===== src/rtl/multicycle_core.sv =====
// rtl/multicycle_core.sv - multi-cycle FETCH/DECODE/EXEC/MEM/WB core with 8-entry register file
module multicycle_core #(
    parameter int DATA_W  = 16,
    parameter int PC_W    = 8,
    parameter int DMEM_AW = 8
) (
    input  logic               clk,
    input  logic               reset,
    output logic [PC_W-1:0]    imem_addr,
    input  logic [15:0]        imem_rdata,
    output logic               dmem_req,
    output logic               dmem_we,
    output logic [DMEM_AW-1:0] dmem_addr,
    output logic [DATA_W-1:0]  dmem_wdata,
    input  logic [DATA_W-1:0]  dmem_rdata,
    input  logic               dmem_ack,
    output logic               halted,
    output logic               retire,
    output logic               illegal
);

    typedef enum logic [2:0] {
        S_FETCH, S_DECODE, S_EXEC, S_MEM, S_WB, S_HALT
    } state_t;

    localparam logic [3:0] OP_R    = 4'd0;
    localparam logic [3:0] OP_ADDI = 4'd1;
    localparam logic [3:0] OP_LW   = 4'd2;
    localparam logic [3:0] OP_SW   = 4'd3;
    localparam logic [3:0] OP_BEQ  = 4'd4;
    localparam logic [3:0] OP_BNE  = 4'd5;
    localparam logic [3:0] OP_JMP  = 4'd6;
    localparam logic [3:0] OP_HALT = 4'd7;

    state_t              state_q, state_d;
    logic [PC_W-1:0]     pc_q, pc_d;
    logic [15:0]         ir_q, ir_d;
    logic [DATA_W-1:0]   a_q, a_d, b_q, b_d, res_q, res_d;
    logic [DATA_W-1:0]   rf_q [8];
    logic [DATA_W-1:0]   rf_d [8];

    logic [3:0]          op;
    logic [2:0]          rd, funct;
    logic [DATA_W-1:0]   imm_data, alu_out;
    logic [31:0]         imm_s32;
    logic [PC_W-1:0]     pc_inc, pc_br, pc_jmp;
    logic [2:0]          dec_b_idx;

    assign op        = ir_q[15:12];
    assign rd        = ir_q[11:9];
    assign funct     = ir_q[2:0];
    assign imm_data  = {{(DATA_W-6){ir_q[5]}}, ir_q[5:0]};
    assign imm_s32   = {{26{ir_q[5]}}, ir_q[5:0]};
    assign pc_inc    = pc_q + PC_W'(1);
    assign pc_br     = PC_W'(32'(pc_inc) + imm_s32);
    assign pc_jmp    = PC_W'(ir_q[11:0]);
    // R-type reads rt as second operand; branches and stores read rd instead
    assign dec_b_idx = (imem_rdata[15:12] == OP_R) ? imem_rdata[5:3] : imem_rdata[11:9];

    // memory port is only live in MEM, so reset (which forces FETCH) drops it without a clock
    assign imem_addr  = pc_q;
    assign dmem_req   = (state_q == S_MEM);
    assign dmem_we    = dmem_req && (op == OP_SW);
    assign dmem_addr  = dmem_req ? DMEM_AW'(res_q) : '0;
    assign dmem_wdata = dmem_req ? b_q : '0;
    assign halted     = (state_q == S_HALT);

    // ALU for register-register operations; shift amount is the low nibble of rt
    always_comb begin
        alu_out = '0;
        case (funct)
            3'd0: alu_out = a_q + b_q;
            3'd1: alu_out = a_q - b_q;
            3'd2: alu_out = a_q & b_q;
            3'd3: alu_out = a_q | b_q;
            3'd4: alu_out = a_q ^ b_q;
            3'd5: alu_out = {{(DATA_W-1){1'b0}}, ($signed(a_q) < $signed(b_q))};
            3'd6: alu_out = a_q << b_q[3:0];
            default: alu_out = a_q >> b_q[3:0];
        endcase
    end

    // next-state, datapath updates and single-cycle status pulses
    always_comb begin
        state_d = state_q;
        pc_d    = pc_q;
        ir_d    = ir_q;
        a_d     = a_q;
        b_d     = b_q;
        res_d   = res_q;
        rf_d    = rf_q;
        retire  = 1'b0;
        illegal = 1'b0;
        case (state_q)
            S_FETCH: state_d = S_DECODE;
            S_DECODE: begin
                ir_d    = imem_rdata;
                a_d     = rf_q[imem_rdata[8:6]];
                b_d     = rf_q[dec_b_idx];
                illegal = imem_rdata[15];
                state_d = S_EXEC;
            end
            S_EXEC: begin
                pc_d = pc_inc;
                case (op)
                    OP_R: begin
                        res_d   = alu_out;
                        state_d = S_WB;
                    end
                    OP_ADDI: begin
                        res_d   = a_q + imm_data;
                        state_d = S_WB;
                    end
                    OP_LW, OP_SW: begin
                        res_d   = a_q + imm_data;
                        state_d = S_MEM;
                    end
                    OP_BEQ: begin
                        if (a_q == b_q) pc_d = pc_br;
                        retire  = 1'b1;
                        state_d = S_FETCH;
                    end
                    OP_BNE: begin
                        if (a_q != b_q) pc_d = pc_br;
                        retire  = 1'b1;
                        state_d = S_FETCH;
                    end
                    OP_JMP: begin
                        pc_d    = pc_jmp;
                        retire  = 1'b1;
                        state_d = S_FETCH;
                    end
                    OP_HALT: begin
                        retire  = 1'b1;
                        state_d = S_HALT;
                    end
                    default: begin
                        retire  = 1'b1;
                        state_d = S_FETCH;
                    end
                endcase
            end
            S_MEM: begin
                if (dmem_ack) begin
                    if (op == OP_LW) begin
                        res_d   = dmem_rdata;
                        state_d = S_WB;
                    end else begin
                        retire  = 1'b1;
                        state_d = S_FETCH;
                    end
                end
            end
            S_WB: begin
                if (rd != 3'd0) rf_d[rd] = res_q;
                retire  = 1'b1;
                state_d = S_FETCH;
            end
            S_HALT: state_d = S_HALT;
            default: state_d = S_FETCH;
        endcase
    end

    // state and datapath registers, cleared asynchronously
    always_ff @(posedge clk or negedge reset) begin
        if (!reset) begin
            state_q <= S_FETCH;
            pc_q    <= '0;
            ir_q    <= '0;
            a_q     <= '0;
            b_q     <= '0;
            res_q   <= '0;
            rf_q    <= '{default: '0};
        end else begin
            state_q <= state_d;
            pc_q    <= pc_d;
            ir_q    <= ir_d;
            a_q     <= a_d;
            b_q     <= b_d;
            res_q   <= res_d;
            rf_q    <= rf_d;
        end
    end

endmodule


===== config.mk =====
export PLATFORM = asap7
export DESIGN_NAME = multicycle_core
export DESIGN_NICKNAME = d
export VERILOG_FILES = /design/src/rtl/multicycle_core.sv
export SDC_FILE = /design/constraint.sdc
export NUM_CORES = 1
export LEC_CHECK = 0
export ABC_AREA = 1
export BUFFER_PORTS_ARGS = -buffer_cell BUFx4_ASAP7_75t_R
export CAP_MARGIN = 15
export CORE_ASPECT_RATIO = 0.9
export CORE_MARGIN = 0.5
export CORE_UTILIZATION = 65
export CORNER = BC
export CTS_BUF_LIST = BUFx8_ASAP7_75t_R
export CTS_CLUSTER_SIZE = 25
export DETAILED_ROUTE_END_ITERATION = 16
export HOLD_SLACK_MARGIN = 2.0
export PLACE_DENSITY = 0.85
export SETUP_SLACK_MARGIN = 10.0
export SLEW_MARGIN = 20
export SYNTH_ARGS = -nofsm -noshare
export SYNTH_HDL_FRONTEND = slang
export SYNTH_SLANG_ARGS = --single-unit

===== constraint.sdc =====
# times in ps, capacitances in fF
create_clock -name clk -period 730 [get_ports clk]
set_clock_uncertainty 20 [all_clocks]
set_input_delay 109.5 -clock clk [delete_from_list [all_inputs] [get_ports clk]]
set_output_delay 109.5 -clock clk [all_outputs]
set_load 1 [all_outputs]

==> flow_summary.json, run 1 <==
{
  "vias": 19410,
  "nets": 2210,
  "grt_max_degree": 104,
  "seqPwrFrac_pct": 23.7,
  "critPathMaxFanout": 27,
  "ctsHoldBuffers": 0,
  "dp_worst_setup_slack_ps": 232.0,
  "crit_arrival_ps": 542,
  "cts_buffer_depth": 2,
  "min_period_over_period_pct": 70.55,
  "clock-root-buffer": "BUFx8",
  "p_int_mw": 1.746,
  "htree_levels": 4,
  "vdd_drop_max_uv": 4107,
  "grt_pass1_vias": 16920,
  "finalHoldViolations": 0,
  "setup_violations": 0,
  "cts_sinks": 186,
  "fp.dieArea_um2": 416.6,
  "path_class": "reg2reg",
  "hp-start": "res_q[1]",
  "clkTransAtPathRegs_ps": 17,
  "post-cts-setup-buffers": 0,
  "setup_slack_ps": 215.0,
  "hold_end": "res_q[1]",
  "tightest_slew_ps": 264.6,
  "fmax_mhz": 1942,
  "maxCapViolations": 0,
  "drcViolationCount": 0,
  "chipWidth_um": 21.46,
  "r2r_slack_ps": 215,
  "wl_m4_um": 1150,
  "endpoint_kind": "register",
  "detailed_place_hpwl_um": 4481,
  "timing.rr.end": "res_q[7]",
  "yosysWarnings": 1,
  "cts_resized": 0,
  "critPathLaunchType": "register",
  "rsz0062_at_grt": "no",
  "slew_headroom_pct": 17.32,
  "routedLengthm2_um": 1942,
  "wl_per_cell_um": 2.655,
  "grt_pass1_wl_um": 9239,
  "area_growth_pct": 5.305,
  "switching_share_pct": 50.49,
  "synth_cell_types": 42,
  "period_minus_slack_ps": 515.0,
  "ant_nets": 0,
  "initial_core_util_pct": 65.34,
  "switching_power_mw": 1.780,
  "nFillCells": 1965,
  "hp-class": "reg2reg",
  "place.gp.congestion": 0.6629,
  "whs_path_depth": 1,
  "finalSetupTns_ps": 0,
  "outcome": "complete, no violations",
  "synth-seq-cells": 186,
  "drt_first_pass_iters": 5,
  "leakagePower_nw": 137.8,
  "fp.coreArea_um2": 374.8,
  "io_buffers": 71,
  "die_h_um": 19.41,
  "worstPathRequired_ps": 757,
  "drive_above_1_share_pct": 20.51,
  "postSynthCellCount": 2030,
  "rows": 68,
  "grt_usage_pct": 17.65,
  "r2r_cells": 9,
  "cts_tree": "built",
  "final_max_slew_viol_count": 0,
  "fin_util_pct": 68.81,
  "power_density_mw_per_mm2": 13670,
  "grt_overflow": 0,
  "clk_latency_ps": 56,
  "vias_per_cell": 8.384,
  "synth.cell_area_um2": 244.9,
  "first_iter_violations": 515,
  "p_clk_share_pct": 7.7,
  "reg2reg_from": "state_q[0]",
  "avgSynthCellArea_um2": 0.1206,
  "io_pins": 72,
  "dr_wl_m3_um": 2953,
  "ys_seq_area_share_pct": 28.79,
  "cts_made_buffers": 17,
  "comb_power_share_pct": 68.6,
  "drt_wl_total_um": 6147,
  "n_antenna_cell": 0
}
worst max-delay path, stage by stage, from the launching register on:
cell	delay, ps
DFFASRHQNx1	57
INVx1	73
AND3x1	81
INVx2	57
NOR2x1	22
NOR2x1	12
NOR2x1	67
INVx1	71
NAND2x1	26
OAI21x1	11
synthesized netlist by cell type (all sizes together):
library cell | instances | area, um2
XOR2 | 46 | 7.377
OAI22 | 19 | 2.770
BUF | 148 | 12.19
OA22 | 1 | 0.1458
OAI21 | 151 | 17.61
OR4 | 7 | 0.7144
INV | 184 | 8.311
NOR3 | 5 | 0.8019
OR3 | 3 | 0.2624
AND3 | 112 | 9.812
MAJ | 7 | 0.9185
NOR2 | 143 | 12.80
TIEHI | 1 | 0.04374
AOI211 | 2 | 0.3499
OA21 | 177 | 18.06
AO21 | 326 | 28.52
AO32 | 3 | 0.3499
NAND2 | 256 | 22.92
AOI21 | 133 | 15.51
OR5 | 1 | 0.1166
AOI22 | 10 | 1.458
DFFASRHQN | 186 | 70.51
AOI221 | 2 | 0.4082
AO221 | 1 | 0.1458
AND4 | 3 | 0.3208
XNOR2 | 16 | 2.581
AO22 | 3 | 0.3937
OR2 | 8 | 0.6998
NAND3 | 17 | 2.726
FA | 7 | 1.429
AND2 | 52 | 4.607
layout by cell type (no fill, tap or decap), types with 10 or more instances in the layout:
cell type	n
DFFASRHQNx1	186
BUFx8	19
AOI22x1	10
INVx2	10
TIEHIx1	186
NOR2x1	138
AOI21x1	133
XOR2x2	46
NAND3x1	17
INVx1	172
OA21x2	177
XNOR2x2	15
AO21x1	326
BUFx4	71
AND2x2	51
AND3x1	110
NAND2x1	247
OAI22x1	19
OAI21x1	151
flip-flops by register name, indices dropped and copies added, names as in the netlist:
name	cells
b_q	16
res_q	16
state_q	3
rf_q	112
a_q	16
ir_q	15
imem_addr	8
stage by stage:
| step | instance area, um2 | total power, mW | hold WS (ps) | instances |
|---|---|---|---|---|
| 2_1_floorplan | 253.0 | 2.944 | 16.79 | 2215 |
| 3_3_place_gp | 252.8 | 3.185 | 18.44 | 2282 |
| 3_5_place_dp | 253.1 | 3.214 | 18.61 | 2284 |
| 4_1_cts | 257.5 | 3.482 | 18.88 | 2314 |
| 5_1_grt | 257.9 | 3.610 | 19.37 | 2315 |
| 6_report | 257.9 | 3.526 | 18.96 | 2315 |
power groups by stage:
stage	logic, mW	registers [mW]	clock network, mW
6_report	2.42	0.836	0.270
5_1_grt	2.49	0.844	0.278
4_1_cts	2.38	0.831	0.269
3_5_place_dp	2.38	0.838	0
3_3_place_gp	2.35	0.835	0
2_1_floorplan	2.24	0.703	0
per-layer routing:
metal	track usage, %	share of wire, %	vias up
M3	34.37	48	1953
M5	2.357	1.6	6
M2	43.61	32	10430
M6	0	0.016	2
M4	6.501	19	136
M7	0	0.033	-
M1	-	-	6883
logic make-up (layout without fill, tap and decap cells):
family | count (synthesis) | in the layout | synth area share (%)
AOI/OAI and AO/OA | 828 | 828 | 35.01
adders and majority gates | 14 | 14 | 0.9586
xor gates and xnor gates | 62 | 62 | 4.067
DFF | 186 | 186 | 28.79
buffers and inverters | 332 | 296 | 8.372
and+or+nand+nor | 607 | 607 | 22.78
other | 1 | 186 | 0.01786
worst max-delay path by stage:
stage / slack (ps) / to / cells after the start / startpoint
floorplan: 365 / res_q[15] / 19 / a_q[1]
global placement: 245 / res_q[7] / 9 / state_q[0]
detailed placement: 232 / res_q[7] / 9 / state_q[0]
CTS: 228 / res_q[7] / 9 / state_q[0]
global route: 205 / res_q[7] / 9 / state_q[0]
finish: 215 / res_q[7] / 9 / state_q[0]
area by class of cell:
type	count	area (um2)	area share (%)
Sequential cell	186	70.51	27.34
Multi-Input combinational cell	1511	153.8	59.66
Tap cell	136	3.966	1.538
Tie cell	186	8.136	3.155
Inverter	184	8.311	3.223
Timing Repair Buffer	82	8.704	3.376
Clock buffer	19	3.324	1.289
Clock inverter	11	1.079	0.4184
Power figures use the tool's default switching activity.
==> run 2, diff against run 1 <==
Settings changed: CORE_UTILIZATION 65 to 58, PLACE_DENSITY 0.85 to 0.81.
Clock period 730 ps to 423 ps, I/O delays scaled along.
==> flow_summary.json, run 2 (synthesis gave the netlist of run 1 again) <==
{
  "io_buffers": 71,
  "vias": 19640,
  "grt_max_degree": 118,
  "cts_sinks": 186,
  "path_class": "reg2reg",
  "p_clk_share_pct": 7.5,
  "ant_nets": 0,
  "endpoint_kind": "register",
  "p_int_mw": 3.006,
  "cts_buffer_depth": 2,
  "ctsHoldBuffers": 0,
  "setup_violations": 0,
  "leakagePower_nw": 141.1,
  "tightest_slew_ps": 228.9,
  "rows": 72,
  "grt_overflow": 0,
  "detailed_place_hpwl_um": 4818,
  "routedLengthm2_um": 2029,
  "grt_usage_pct": 16.73,
  "wl_m4_um": 1133,
  "vias_per_cell": 8.310,
  "place.gp.congestion": 0.6863,
  "nFillCells": 2137,
  "power_density_mw_per_mm2": 23350,
  "slew_headroom_pct": 28.46,
  "die_h_um": 20.49,
  "fmax_mhz": 2489,
  "cts_resized": 0,
  "grt_pass1_vias": 16940,
  "highest_layer": "M5",
  "switching_power_mw": 3.091,
  "total_power_mw": 6.098,
  "n_antenna_cell": 0,
  "switching_share_pct": 50.69,
  "drcViolationCount": 0,
  "finalSetupTns_ps": 0,
  "multiInputGateArea_um2": 153.8,
  "outcome": "complete, no violations",
  "seqPwrFrac_pct": 21.5,
  "htree_levels": 4,
  "clk_latency_ps": 58,
  "rsz0062_at_grt": "no",
  "seq_area_um2": 70.51,
  "fp.coreArea_um2": 419.9,
  "vdd_drop_max_uv": 10770,
  "drt_wl_total_um": 6400,
  "final_max_slew_viol_count": 0,
  "period_minus_slack_ps": 401.8,
  "clkTransAtPathRegs_ps": 17,
  "worstPathRequired_ps": 446,
  "largest_reg_flops": 112,
  "grt_pass1_wl_um": 9564,
  "first_iter_violations": 504,
  "clock-root-buffer": "BUFx8",
  "crit_arrival_ps": 425,
  "wl_per_cell_um": 2.708,
  "initial_core_util_pct": 58.32,
  "min_period_over_period_pct": 94.99,
  "nets": 2248,
  "cts_made_buffers": 17,
  "fp.dieArea_um2": 464.3,
  "largest_register": "rf_q",
  "area_growth_pct": 6.633,
  "critPathMaxFanout": 7,
  "io_pins": 72,
  "hp-class": "in2async",
  "critPathLaunchType": "register",
  "post-cts-setup-buffers": 0,
  "final_common_cell": "AO21x1",
  "drive_above_1_share_pct": 21.90,
  "drt_first_pass_iters": 4,
  "comb_power_share_pct": 71.0,
  "chipWidth_um": 22.66,
  "maxCapViolations": 0,
  "finalHoldViolations": 0,
  "layout_common_cells": "326 x AO21x1, 247 x NAND2x1, 186 x DFFASRHQNx1, 186 x TIEHIx1, 177 x OA21x2",
  "cts_tree": "built",
  "dr_wl_m3_um": 3083
}
-- run 2: cell types whose count changed in the layout (fill, tap and decap cells not counted) --
| cell | previous run | this run |
|---|---|---|
| BUFx3 | 7 | 44 |
| BUFx8 | 19 | 18 |
| INVx4 | 2 | 1 |
| INVx3 | 8 | 7 |
| INVx5 | 2 | 3 |
| BUFx6f | 2 | 4 |
| CKINVDCx5p33 | 1 | 0 |
| INVx1 | 172 | 173 |
| INVx2 | 10 | 14 |
| BUFx12 | 1 | 0 |
-- run 2: critical path, cell delays in order (launching register included) --
cell,delay (ps)
DFFASRHQNx1,66
INVx1,34
NAND2x1,20
OA21x2,20
OAI21x1,18
NAND2x2,17
NAND2x2,11
NAND2x1,14
AO21x1,15
AO21x1,13
OA21x2,18
FAx1,30
AO32x1,26
NOR3x1,13
NAND3x1,13
AOI21x1,11
OAI21x1,11
OAI21x1,10
NAND2x1,8
-- run 2: power by group through the flow --
stage                     registers [mW]  logic (mW)  clock network (mW)
after floorplan                     1.21        3.87                   0
after global placement              1.31        4.21                   0
after detailed placement            1.32        4.25                   0
after CTS                           1.31        4.26               0.457
after global routing                1.33        4.45               0.477
final                               1.31        4.33               0.458
-- run 2: stage by stage --
stage	utilization (%)	std cells	setup WS, ps	hold WS (ps)	cell area, um2
floorplan	-	2215	57.95	16.79	253.0
finish	62.18	2363	21.19	8.189	261.1
global route	62.18	2363	14.02	5.141	261.1
detailed placement	61.12	2330	28.28	18.21	256.7
global placement	61.12	2330	36.92	18.02	256.7
CTS	62.11	2362	26.58	8.244	260.8
-- run 2: worst paths after layout --
kind	slack, ps	from	depth (start not counted)	end
worst max-delay path	21	a_q[2]	18	res_q[15]
worst min-delay path	8	reset	2	res_q[0]
worst max register to register	21	a_q[2]	18	res_q[15]
worst min register to register	18	res_q[1]	1	res_q[1]
max in group asynchronous	291	reset	3	rf_q[33]
min in group clk	9	dmem_rdata[6]	3	res_q[6]
-- run 2: routing by layer --
metal | GRT usage [%] | vias to the layer above
M7 | 0 | -
M6 | 0 | 0
M5 | 3.019 | 0
M4 | 5.050 | 126
M3 | 33.00 | 1835
M2 | 40.93 | 10710
M1 | - | 6962
-- run 2: area by class of cell --
| class | instances | area share [%] |
|---|---|---|
| clock buffer | 18 | 1.206 |
| clock inverter | 14 | 0.3741 |
| inverter | 184 | 3.183 |
| multi-input combinational | 1511 | 58.91 |
| sequential | 186 | 27.00 |
| tap | 144 | 1.608 |
| tie | 186 | 3.116 |
| timing repair buffer | 120 | 4.595 |
==> run 3, diff against run 2 <==
Settings changed: RECOVER_POWER set to 100.
==> flow_summary.json, run 3 (synthesis gave the netlist of run 1 again) <==
{
  "cp_slowest_cell": "DFFASRHQNx1",
  "critPathMaxFanout": 7,
  "nFillCells": 2149,
  "layout_common_cells": "326 x AO21x1, 249 x NAND2x1, 186 x DFFASRHQNx1, 186 x TIEHIx1",
  "n_antenna_cell": 0,
  "clkTransAtPathRegs_ps": 15,
  "vdd_drop_max_uv": 10760,
  "critPathLaunchType": "register",
  "tightest_slew_ps": 330.7,
  "grt_overflow": 0,
  "cp_slowest_stage_delay_ps": 66,
  "fin_util_pct": 61.99,
  "io_pins": 72,
  "maxCapViolations": 0,
  "grt_pass1_vias": 16940,
  "hp-class": "in2reg",
  "path_class": "reg2reg",
  "failed_checks": "max-slew violations",
  "finalSetupTns_ps": 0,
  "cts_made_buffers": 17,
  "htree_levels": 4,
  "final_max_slew_viol_count": 32,
  "largest_reg_flops": 112,
  "worstPathRequired_ps": 446,
  "fin_hold_ws_ps": 10.39,
  "chipWidth_um": 22.66,
  "nets": 2248,
  "wl_m4_um": 1106,
  "endpoint_kind": "register",
  "initial_core_util_pct": 58.32,
  "fmax_mhz": 2481,
  "vias": 19660,
  "leakagePower_nw": 139.9,
  "first_iter_violations": 602,
  "vias_per_cell": 8.320,
  "grt_usage_pct": 16.73,
  "setup_violations": 0,
  "dp_cells": 2330,
  "final_common_cell": "AO21x1",
  "drt_wl_total_um": 6394,
  "cts_sinks": 186,
  "drt_first_pass_iters": 6,
  "crit_arrival_ps": 426,
  "power_density_mw_per_mm2": 23390,
  "layout.cells.non_filler": 2363,
  "drcViolationCount": 0,
  "cpMostUsedCell": "NAND2x1",
  "die_h_um": 20.49,
  "rows": 72,
  "clk_latency_ps": 58,
  "cts_tree": "built",
  "fp.dieArea_um2": 464.3,
  "period_minus_slack_ps": 403.1,
  "routedLengthm2_um": 2041,
  "rsz0062_at_grt": "no",
  "ctsHoldBuffers": 0,
  "wl_per_cell_um": 2.706,
  "area_growth_pct": 6.300,
  "io_buffers": 71,
  "post-cts-setup-buffers": 0,
  "min_period_over_period_pct": 95.29,
  "cts_resized": 0,
  "drive_above_1_share_pct": 21.54,
  "path_cells": "INVx1, NAND2x1, OA21x2, OAI21x1, NAND2x2, NAND2x1, NAND2x1, AO21x1, AO21x1, OA21x2, FAx1, AO32x1, NOR3x1, NAND3x1, AOI21x1, OAI21x1, OAI21x1, NAND2x1",
  "clock-root-buffer": "BUFx8",
  "largest_register": "rf_q",
  "slew_headroom_pct": -3.337,
  "finalHoldViolations": 0,
  "cts_buffer_depth": 2,
  "grt_max_degree": 118,
  "fp.coreArea_um2": 419.9,
  "detailed_place_hpwl_um": 4818,
  "outcome": "finished, violations left",
  "place.gp.congestion": 0.6863,
  "dr_wl_m3_um": 3080,
  "grt_pass1_wl_um": 9564,
  "ant_nets": 0
}
## run 3: power by group
part	leakage (nW)	total (mW)	switching, mW	internal (mW)
clock network	3.38	0.456	0.249	0.207
registers	20.1	1.31	0.331	0.981
logic	116	4.32	2.50	1.82
total	140	6.09	3.08	3.01
## run 3: layer usage
layer / track usage (%) / part of all wire [%] / vias to the layer above
M1: - / - / 6962
M2: 40.93 / 32 / 10640
M3: 33.00 / 48 / 1898
M4: 5.050 / 17 / 152
M5: 3.019 / 2.5 / 6
M6: 0 / 0.094 / 0
M7: 0 / 0 / -
## run 3: path summary, 6_finish.rpt
kind                                     from        end  slack (ps)  cells after the start
worst max-delay path                   a_q[2]  res_q[15]          20                     18
max in group asynchronous               reset   rf_q[65]         181                      3
worst min register to register       res_q[1]   res_q[1]          18                      1
worst max register to register         a_q[2]  res_q[15]          20                     18
worst min-delay path            dmem_rdata[6]   res_q[6]          10                      3
min in group asynchronous               reset   res_q[0]          25                      2
## run 3: area by class of cell
type	count	area, um2	area share (%)
multi-input cells	1511	153.6	59.03
flip-flops and latches	186	70.51	27.09
repair buffers	120	11.45	4.397
inverters	184	8.238	3.165
tie cells	186	8.136	3.126
well taps	144	4.199	1.613
clock buffers	18	3.149	1.210
clock inverters	14	0.9769	0.3753
## run 3: worst max-delay path: cells and delay by family (launching register included)
family	cells	cell delay, ps
AO/OA/AOI/OAI	9	141
flip-flops	1	66
adder cells (fa/ha/maj)	1	30
AND/OR/NAND/NOR	7	100
buffers and inverters	1	34
## run 3: through the flow
step	total power, mW	setup WS, ps	area (um2)
floorplan	5.081	57.95	253.0
global placement	5.524	36.92	256.7
detailed placement	5.569	28.28	256.7
CTS	6.025	26.58	260.8
global route	6.247	9.811	260.3
finish	6.087	19.93	260.3
